File: src/rtl/uart_rx_controller_if.sv
// Receive-word handshake between the UART RX controller and its consumer.
// The controller holds data/valid; the consumer drives ready.
interface uart_rx_controller_if #(
  parameter int unsigned DATA_BITS = 8
) ();
  logic [DATA_BITS-1:0] data;
  logic                 valid;
  logic                 ready;

  modport master (output data, output valid, input ready);
  modport slave  (input data, input valid, output ready);
endinterface

File: src/rtl/uart_rx_controller.sv
// UART receive framing controller: detects start edges on the synchronized line,
// assembles bits decided by an external bit sampler and hands words to a consumer.
module uart_rx_controller #(
  parameter int unsigned DATA_BITS = 8
) (
  input  logic                 clk,
  input  logic                 rst_n,
  input  logic                 raw_data,
  output logic                 sampler_rst,
  input  logic                 sampler_data,
  input  logic                 sampler_clk,
  uart_rx_controller_if.master rx,
  output logic                 framing_error,
  output logic                 overrun
);

  localparam int unsigned CNT_W = $clog2(DATA_BITS + 1);

  typedef enum logic [2:0] {
    S_IDLE,
    S_START,
    S_DATA,
    S_STOP,
    S_WAIT_HIGH
  } state_e;

  state_e               state_q;
  logic                 sync1_q;
  logic                 line_s_q;
  logic [1:0]           sync_vld_q;
  logic                 line_hi_q;
  logic                 sampler_rst_q;
  logic [DATA_BITS-1:0] data_q;
  logic                 valid_q;
  logic                 framing_error_q;
  logic                 overrun_q;
  logic [DATA_BITS-1:0] shift_q;
  logic [DATA_BITS-1:0] shift_d;
  logic [CNT_W-1:0]     bit_cnt_q;

  logic line_ok_c;
  logic line_fall_c;
  logic last_bit_c;
  logic deliver_ok_c;

  // Synchronizer; sync_vld_q marks when line_s_q reflects a real post-reset sample
  // so a line held low through reset never looks like a 1->0 transition.
  always_ff @(posedge clk or negedge rst_n) begin
    if (!rst_n) begin
      sync1_q    <= 1'b1;
      line_s_q   <= 1'b1;
      sync_vld_q <= 2'b00;
      line_hi_q  <= 1'b0;
    end else begin
      sync1_q    <= raw_data;
      line_s_q   <= sync1_q;
      sync_vld_q <= {sync_vld_q[0], 1'b1};
      if (sync_vld_q[1]) begin
        line_hi_q <= line_s_q;
      end
    end
  end

  assign line_ok_c    = sync_vld_q[1];
  assign line_fall_c  = line_ok_c & line_hi_q & ~line_s_q;
  assign last_bit_c   = (bit_cnt_q == CNT_W'(DATA_BITS - 1));
  assign deliver_ok_c = ~valid_q | rx.ready;

  // Shift register with the current sample placed at bit index = counter
  always_comb begin
    shift_d = shift_q;
    for (int unsigned i = 0; i < DATA_BITS; i++) begin
      if (bit_cnt_q == CNT_W'(i)) begin
        shift_d[i] = sampler_data;
      end
    end
  end

  always_ff @(posedge clk or negedge rst_n) begin
    if (!rst_n) begin
      state_q         <= S_IDLE;
      sampler_rst_q   <= 1'b1;
      data_q          <= '0;
      valid_q         <= 1'b0;
      framing_error_q <= 1'b0;
      overrun_q       <= 1'b0;
      shift_q         <= '0;
      bit_cnt_q       <= '0;
    end else begin
      framing_error_q <= 1'b0;
      overrun_q       <= 1'b0;
      if (valid_q && rx.ready) begin
        valid_q <= 1'b0;
      end

      case (state_q)
        S_IDLE: begin
          sampler_rst_q <= 1'b1;
          if (line_fall_c) begin
            state_q       <= S_START;
            sampler_rst_q <= 1'b0;
          end
        end

        S_START: begin
          if (sampler_clk) begin
            if (!sampler_data) begin
              state_q   <= S_DATA;
              bit_cnt_q <= '0;
            end else begin
              state_q       <= S_IDLE;
              sampler_rst_q <= 1'b1;
            end
          end
        end

        S_DATA: begin
          if (sampler_clk) begin
            shift_q   <= shift_d;
            bit_cnt_q <= bit_cnt_q + CNT_W'(1);
            if (last_bit_c) begin
              state_q <= S_STOP;
            end
          end
        end

        // Delivery overrides the consume-clear above so a same-cycle handoff keeps valid high
        S_STOP: begin
          if (sampler_clk) begin
            sampler_rst_q <= 1'b1;
            if (sampler_data) begin
              state_q <= S_IDLE;
              if (deliver_ok_c) begin
                data_q  <= shift_q;
                valid_q <= 1'b1;
              end else begin
                overrun_q <= 1'b1;
              end
            end else begin
              framing_error_q <= 1'b1;
              state_q         <= S_WAIT_HIGH;
            end
          end
        end

        S_WAIT_HIGH: begin
          sampler_rst_q <= 1'b1;
          if (line_ok_c && line_s_q) begin
            state_q <= S_IDLE;
          end
        end

        default: begin
          state_q       <= S_IDLE;
          sampler_rst_q <= 1'b1;
        end
      endcase
    end
  end

  assign sampler_rst   = sampler_rst_q;
  assign rx.data       = data_q;
  assign rx.valid      = valid_q;
  assign framing_error = framing_error_q;
  assign overrun       = overrun_q;

endmodule

File: src/flat_wrapper.sv
// flat-port wrapper written by rule: the top's interface ports become plain ports
module uart_rx_controller_flat 
#(
  parameter int unsigned DATA_BITS = 8
)
  (clk, rst_n, raw_data, sampler_rst, sampler_data, sampler_clk, framing_error, overrun, rx_data, rx_valid, rx_ready);
  uart_rx_controller_if #(.DATA_BITS(DATA_BITS)) rx_i ();
  input  logic clk;
  input  logic rst_n;
  input  logic raw_data;
  output logic sampler_rst;
  input  logic sampler_data;
  input  logic sampler_clk;
  output logic framing_error;
  output logic overrun;
  output wire logic [$bits(rx_i.data)-1:0] rx_data;
  output wire logic [$bits(rx_i.valid)-1:0] rx_valid;
  input wire logic [$bits(rx_i.ready)-1:0] rx_ready;
  assign rx_data = rx_i.data;
  assign rx_valid = rx_i.valid;
  assign rx_i.ready = rx_ready;
  uart_rx_controller #(.DATA_BITS(DATA_BITS)) u_core (.clk(clk), .rst_n(rst_n), .raw_data(raw_data), .sampler_rst(sampler_rst), .sampler_data(sampler_data), .sampler_clk(sampler_clk), .rx(rx_i), .framing_error(framing_error), .overrun(overrun));
endmodule
File: config.mk
export PLATFORM = ihp-sg13g2
export DESIGN_NAME = uart_rx_controller_flat
export DESIGN_NICKNAME = d
export VERILOG_FILES = /design/src/rtl/uart_rx_controller_if.sv /design/src/rtl/uart_rx_controller.sv /design/src/flat_wrapper.sv
export SDC_FILE = /design/constraint.sdc
export NUM_CORES = 1
export LEC_CHECK = 0
export BUFFER_PORTS_ARGS = -buffer_cell sg13g2_buf_2
export CORE_MARGIN = 35
export CORE_UTILIZATION = 50
export CTS_CLUSTER_DIAMETER = 40
export DETAILED_ROUTE_END_ITERATION = 10
export PLACE_DENSITY = 0.88
export SLEW_MARGIN = 20
export SYNTH_ARGS = -nofsm -noshare
export SYNTH_HDL_FRONTEND = slang
export SYNTH_SLANG_ARGS = --single-unit
File: constraint.sdc
create_clock -name clk -period 1 [get_ports clk]
set_input_delay 0.1 -clock clk [delete_from_list [all_inputs] [get_ports clk]]
set_output_delay 0.1 -clock clk [all_outputs]
set_load 0.05 [all_outputs]
## Word-level counts from Yosys, hierarchy flattened

Cells that the tools add are included.

| operators by class | value |
|---|---|
| bitwise gates (word level) | 6 |
| $add $sub $neg | 1 |
| reduce and logical (&&, ||, !) cells | 17 |
| muxes and demuxes | 30 |
| equality and inequality tests | 19 |

Operators with widths:

| kind | number |
|---|---|
| AND reduction 3 bit | 8 |
| two-way mux 3 bit | 7 |
| equality test 4 x 3 -> 1 bit, second input constant | 4 |
| two-way mux 1 bit | 16 |
| case mux 3 bit (5 select lines) | 1 |
| two-way mux 4 bit | 3 |
| AND reduction 4 bit | 3 |
| inequality test 2 bit, second input constant | 5 |
| equality test 4 x 2 -> 1 bit, second input constant | 2 |
| case mux 4 bit (2 select lines) | 1 |
| equality test 3 x 2 -> 1 bit, second input constant | 2 |
| inequality test 2 x 1 -> 1 bit, second input constant | 3 |
| AND reduction 6 bit | 1 |
| adder 4 x 1 -> 4 bit, second input constant | 1 |
| equality test 4 x 1 -> 1 bit, second input constant | 1 |
| zero test 4 bit | 1 |
| case mux 1 bit (4 select lines) | 1 |
| equality test 3 x 1 -> 1 bit, second input constant | 1 |
| equality test 3 bit, second input constant | 1 |
| zero test 3 bit | 1 |
| inverter 1 bit | 3 |
| bitwise AND 1 bit | 2 |
| logical AND 1 bit | 2 |
| two-way mux 2 bit | 1 |
| 2 further kinds | 2 |

| word-level totals | value |
|---|---|
| register bits | 32 |
| output and inout port bits | 12 |
| word-level logic and storage cells | 92 |

## Longest topological paths before layout

Gate-level depths: netlist of the first run.

| depth | value |
|---|---|
| depth after elaboration | 6 |
| mapped depth | 6 |
| depth with buffers taken out | 4 |

## Worst setup path after synthesis of the first run

No wires, ideal clock.

| timing | value |
|---|---|
| path type | register to register |
| from | reg u_core.state_q[1] |
| to | reg u_core.shift_q[4] |
| setup slack | 2 ps |
| library setup time | 122 ps |
| cell stages (with the launch flop) | 7 |
| path buffers | 2 |
| data arrival time | 876 ps |
| cell sequence | dfrbpq_1 buf_8 nand3b_1 or2_1 buf_4 nor4_2 mux2_1 |

| on the way | value |
|---|---|
| longest elaborated chain between the ends | 2 |

RTL lines:

| what | line | RTL |
|---|---|---|
| from (decl) | uart_rx_controller.sv:27 | `state_e state_q;` |
| from (signal assigned) | uart_rx_controller.sv:81 | `state_q <= S_IDLE;` |
| from (signal assigned) | uart_rx_controller.sv:100 | `state_q <= S_START;` |
| from (signal assigned) | uart_rx_controller.sv:108 | `state_q <= S_DATA;` |
| equality test 3 x 2 -> 1 bit | uart_rx_controller.sv:96 | `case (state_q)` |
| AND reduction 3 bit (no source line) | - |  |
| to (signal assigned) | uart_rx_controller.sv:119 | `shift_q <= shift_d;` |
| to (decl) | uart_rx_controller.sv:37 | `logic [DATA_BITS-1:0] shift_q;` |

Every way passes these cells.
A chain may end at the register's enable or synchronous reset.

## Worst setup path after layout of the first run

| timing | value |
|---|---|
| from | reg u_core.state_q[2] |
| to | reg u_core.shift_q[4] |

The elaborated chain is that of the path after synthesis.

==> results of run 1 <==
## routing by layer
| layer | track usage, % | vias up | share of wire, % |
|---|---|---|---|
| Metal1 | - | 507 | - |
| Metal2 | 7.69 | 452 | 57 |
| Metal3 | 4.06 | 35 | 39 |
| Metal4 | 0.0226 | 0 | 4.0 |
| Metal5 | 0 | - | 0 |
## final timing paths
kind	startpoint	cells past startpoint	end	slack, ns
max	u_core.state_q[2]	5	u_core.shift_q[4]	-0.03
min	rst_n	1	u_core.shift_q[2]	0.09
max reg2reg	u_core.state_q[2]	5	u_core.shift_q[4]	-0.03
min reg2reg	u_core.sync1_q	0	u_core.line_s_q	0.20
max in group asynchronous	rst_n	3	u_core.overrun	0.58
min in group clk	sampler_clk	2	u_core.state_q[0]	0.09
## registers in the layout, indices dropped and copies added (netlist names), 2 cells and up
signal / count
u_core.state_q: 3
u_core.bit_cnt_q: 4
u_core.rx.data: 8
u_core.sync_vld_q: 2
u_core.shift_q: 8
## cell type report
cell class	instances	area (sq um)	area share [%]
Sequential cell	32	1570	52.4
Multi-Input combinational cell	75	902	30.1
Timing Repair Buffer	36	367	12.2
Clock buffer	9	131	4.36
Inverter	4	21.8	0.726
Tie cell	1	7.26	0.242
## worst max-delay path, stage by stage (launching register included)
cell and delay [ns]:
dfrbpq_2 0.20, nand3b_1 0.14, or2_2 0.18, buf_8 0.10, nor4_2 0.11, mux2_1 0.18
## power breakdown
group | total (uW) | switching, uW | internal (uW)
Clock | 603 | 275 | 328
Combinational | 715 | 409 | 306
Sequential | 2220 | 132 | 2090
Total | 3540 | 816 | 2720
## cells in the final DEF, fill, tap and decap left out, drive strengths merged
cell and n:
nor2b 2, nor3 5, nor4 2, a22oi 1, inv 4, nand3 4
or2 4, a21oi 5, tiehi 1, buf 44, o21ai 3, nand2 6
and2 2, nor2 9, a21o 2, dfrbpq 32, mux2 17, nand3b 1
a221oi 1, dlygate4sd3 1, nand2b 9, nand4 2
## metrics by stage
step | hold WS (ns) | instances | TNS, ns
floorplan | 0.151 | 117 | 0
global placement | 0.186 | 145 | 0
detailed placement | 0.190 | 145 | -0.0643
CTS | 0.0778 | 155 | -0.0151
global route | 0.0828 | 157 | -0.610
finish | 0.0901 | 157 | -0.0580
## logic make-up after synthesis
group	count (synthesis)	synth area share (%)
flops	32	61.9
simple gates	46	17.1
other cells	1	0.287
compound gates	12	4.87
buf+inv	9	3.58
mux	17	12.2
## timing repair
action / 4_1_cts / 5_1_grt
setup endpoints to repair: 7 / 18
endpoints found under the hold margin: 1 / 0
resized for setup: 4 / 6
setup buffers: 0 / 2
pin swaps: 3 / 8
hold buffers: 1 / 0
==> impl_metrics.toml, run 1 <==
[routing]
drtIter0Drc = 64
wl_metal4_um = 165
drt_wl_total_um = 4110
wl_per_cell_um = 26.2
wl_metal2_um = 2360
vias_per_cell = 6.33
ant_nets = 0
vias = 994
dr.pass1.iters = 4
drcViolationCount = 0
dr_wl_metal3_um = 1590

[run_status]
violations = "negative setup slack"
status = "finished with violations"

[place]
post_dp_cell_area_sq_um = 2770
dpl.hpwl_um = 3180
gp_congestion = 0.493
pre_cts_ws_ns = -0.0336
port_buffers = 17

[critical_path]
critPathLaunchType = "flip-flop"
crit_required_ns = 1.09
crit_path_max_fanout = 7
cp-end-kind = "flip-flop"
cp.arrival_ns = 1.12
crit_type = "flip-flop to flip-flop"

[die]
io_pins = 18
core-area_sq_um = 4830
chipWidth_um = 141
die_area_sq_um = 19900
die_y_um = 141
start_util_pct = 52.4
tapCellCount = 0
rows = 18

[timing]
finClkSkew_ns = 0.00305
hold_viol = 0
drv_fanout = 0
period_share_pct = 103
setup_violations = 4
period_needed_ns = 1.03
fmax_mhz = 973
layout_setup_ws_ns = -0.0282
rsz0062_at_grt = "true"
worst_pin_slew_ns = 0.221
drv_slew = 0
max_slew_margin_pct = 91.2

[global_routing]
grt_overflow = 0
grt_pass1_wl_um = 6080
grt_pass1_vias = 934
grt_max_degree = 9
antenna_found_initial = 0
grt_use_total_pct = 2.84

[clock_tree]
clockRootBuffer = "buf_4"
cts_buffers = 9
cts_buffer_depth = 2
path_clk_slew_ns = 0.04
cts_tree = "built"
insertion_delay_ns = 0.21
cts_sinks = 32
h-tree-depth = 3

[synthesis]
ys_seq_area_share_pct = 61.9
synthesis.area_sq_um = 2530
synth.top_cell.area_share_pct = 61.9
synth_area_leaders = "dfrbpq_1, mux2_1, nand2b_1, nor2_1, a21oi_1"
synth_fp_nets = 123
synth.most_common_cell = "dfrbpq_1"
netlist_top_cells_count = "dfrbpq_1, mux2_1, nand2b_1, nor2_1, nand2_1"
synth-seq-cells = 32
avgSynthCellArea_sq_um = 21.6
ys_warn_count = 1
netlist_instances = 117
ys.flop_type = "dfrbpq_1"
synth_area_leader_cell = "dfrbpq_1"
synthDistinctLibCells = 26

[layout]
diodes = 0
design_area_sq_um = 3000
drive_above_1_share_pct = 26.8
fin_nets = 165
final_util_pct = 62.0
fill_cells = 207
areaGrowthSynthToFinish_pct = 18.5

[job]
cap_violations = 0

[power]
leakagePower_uw = 0.140
p_per_area_nw_per_um2 = 1180
ir_drop_uv = 5770
power_uw = 3540

[hold_path]
worstHoldPathType = "input port to asynchronous set/reset pin"
No activity file was read; power rests on OpenSTA's default activity.
==> inputs of run 2 (changes only) <==
--- a/config.mk
+++ b/config.mk
@@ -10,6 +10,7 @@
 export CORE_UTILIZATION = 50
 export CTS_CLUSTER_DIAMETER = 40
 export DETAILED_ROUTE_END_ITERATION = 10
+export GPL_TIMING_DRIVEN = 0
 export PLACE_DENSITY = 0.88
 export SLEW_MARGIN = 20
 export SYNTH_ARGS = -nofsm -noshare
==> impl_metrics.toml, run 2 (same netlist as run 1, synthesis figures left out) <==
[run_status]
status = "finished with violations"
violations = "negative setup slack"

[place]
post_dp_cell_area_sq_um = 2750
gp_congestion = 0.491
port_buffers = 17
dpl.hpwl_um = 3170

[routing]
ant_nets = 0
vias_per_cell = 6.65
drt_wl_total_um = 4500
wl_metal2_um = 2510
wl_per_cell_um = 27.8
vias = 1078
dr_wl_metal3_um = 1710
drcViolationCount = 0
drtIter0Drc = 51
wl_metal4_um = 278
dr.pass1.iters = 4

[power]
switching_share_pct = 23.3
combPwrFrac_pct = 21.2
ir_drop_uv = 4760
pwr-share-seq_pct = 62.2
leakagePower_uw = 0.138
p_int_uw = 2760
p_per_area_nw_per_um2 = 1190
p_clk_share_pct = 16.6
net-switching-power_uw = 838

[layout]
design_area_sq_um = 3020
layout_common_cells = "dfrbpq_1, buf_1, buf_2"
areaGrowthSynthToFinish_pct = 19.4
fin_nets = 170
final_util_pct = 62.5
diodes = 0
drive_above_1_share_pct = 26.5
final_common_cell = "dfrbpq_1"

[die]
chipWidth_um = 141
rows = 18
die_y_um = 141
tapCellCount = 0
core-area_sq_um = 4830
io_pins = 18
die_area_sq_um = 19900
start_util_pct = 52.4

[critical_path]
worstSetupEndpoint = "u_core.shift_q[0]"
cp.arrival_ns = 1.14
critPathLaunch = "u_core.state_q[2]"
rr_startpoint = "u_core.state_q[2]"
crit_type = "flip-flop to flip-flop"
cp-end-kind = "flip-flop"
reg2regPathDepth = 5
r2r-end = "u_core.shift_q[0]"
critPathLaunchType = "flip-flop"
crit_required_ns = 1.10
crit_path_max_fanout = 7
r2r_slack_ns = -0.04

[job]
cap_violations = 0

[timing]
drv_slew = 0
worst_pin_slew_ns = 0.228
period_share_pct = 104
finClkSkew_ns = 0.00303
period_needed_ns = 1.04
layout_setup_ws_ns = -0.0421
hold_viol = 0
max_slew_margin_pct = 90.9
setup_violations = 6
rsz0062_at_grt = "true"
drv_fanout = 0
fmax_mhz = 960

[global_routing]
grt_max_degree = 9
grt_pass1_vias = 992
grt_pass1_wl_um = 6660
grt_overflow = 0
antenna_found_initial = 0
grt_use_total_pct = 3.04

[clock_tree]
cts_buffers = 9
cts_buffer_depth = 2
path_clk_slew_ns = 0.04
clockRootBuffer = "buf_4"
h-tree-depth = 3
insertion_delay_ns = 0.21
cts_sinks = 32
cts_tree = "built"

[hold_path]
hold_depth = 3
worstHoldPathType = "input port to flip-flop"
run 2: routing by layer:
| metal | part of all wire, % | track usage (%) | vias to the layer above |
|---|---|---|---|
| Metal5 | 0 | 0 | - |
| Metal4 | 6.2 | 0 | 0 |
| Metal3 | 38 | 3.81 | 52 |
| Metal2 | 56 | 8.94 | 507 |
| Metal1 | - | - | 519 |
run 2: how the worst min path moves through the flow:
stage	to	from	slack, ns
floorplan	u_core.sync1_q	raw_data	0.15
global placement	u_core.line_s_q	u_core.sync1_q	0.19
detailed placement	u_core.sync_vld_q[1]	u_core.sync_vld_q[0]	0.19
CTS	u_core.state_q[0]	sampler_clk	0.09
global route	u_core.state_q[0]	sampler_clk	0.09
finish	u_core.overrun	rx_ready	0.10
run 2: cell type report:
type	count	area [sq um]
Fill cell	206	1810
Sequential cell	32	1570
Multi-Input combinational cell	75	894
Timing Repair Buffer	39	365
Clock buffer	9	131
Buffer	2	30.8
Inverter	4	21.8
Tie cell	1	7.26
run 2: metrics by stage:
stage | std cells | hold slack (ns) | power, uW | setup slack (ns) | setup TNS (ns)
after floorplan | 117 | 0.151 | 2700 | 0.00165 | 0
after global placement | 134 | 0.185 | 2850 | -0.0541 | -0.391
after detailed placement | 143 | 0.189 | 2910 | -0.401 | -4.07
after CTS | 158 | 0.0863 | 3550 | -0.0531 | -0.409
after global routing | 162 | 0.0883 | 3710 | -0.0759 | -0.689
final | 162 | 0.100 | 3590 | -0.0421 | -0.135
run 2: what timing repair did:
action                                  CTS  global route
pin swaps                                 7             7
hold buffers                              1             0
endpoints found under the hold margin     1             0
setup buffers                             8             7
endpoints found under the setup margin   20            21
gates resized for setup                  13             7
run 2: worst max-delay path, stage by stage (launching register included):
cell and delay, ns:
dfrbpq_2 0.21, nand3b_1 0.12, or2_1 0.16, buf_8 0.10, nor4_2 0.15, mux2_1 0.19
run 2: power by group through the flow:
| stage | registers, uW | logic (uW) | clock network, uW |
|---|---|---|---|
| 6_report | 2230 | 762 | 598 |
| 5_1_grt | 2250 | 808 | 654 |
| 4_1_cts | 2210 | 731 | 611 |
| 3_5_place_dp | 2220 | 687 | 0 |
| 3_3_place_gp | 2210 | 637 | 0 |
| 2_1_floorplan | 2300 | 404 | 0 |
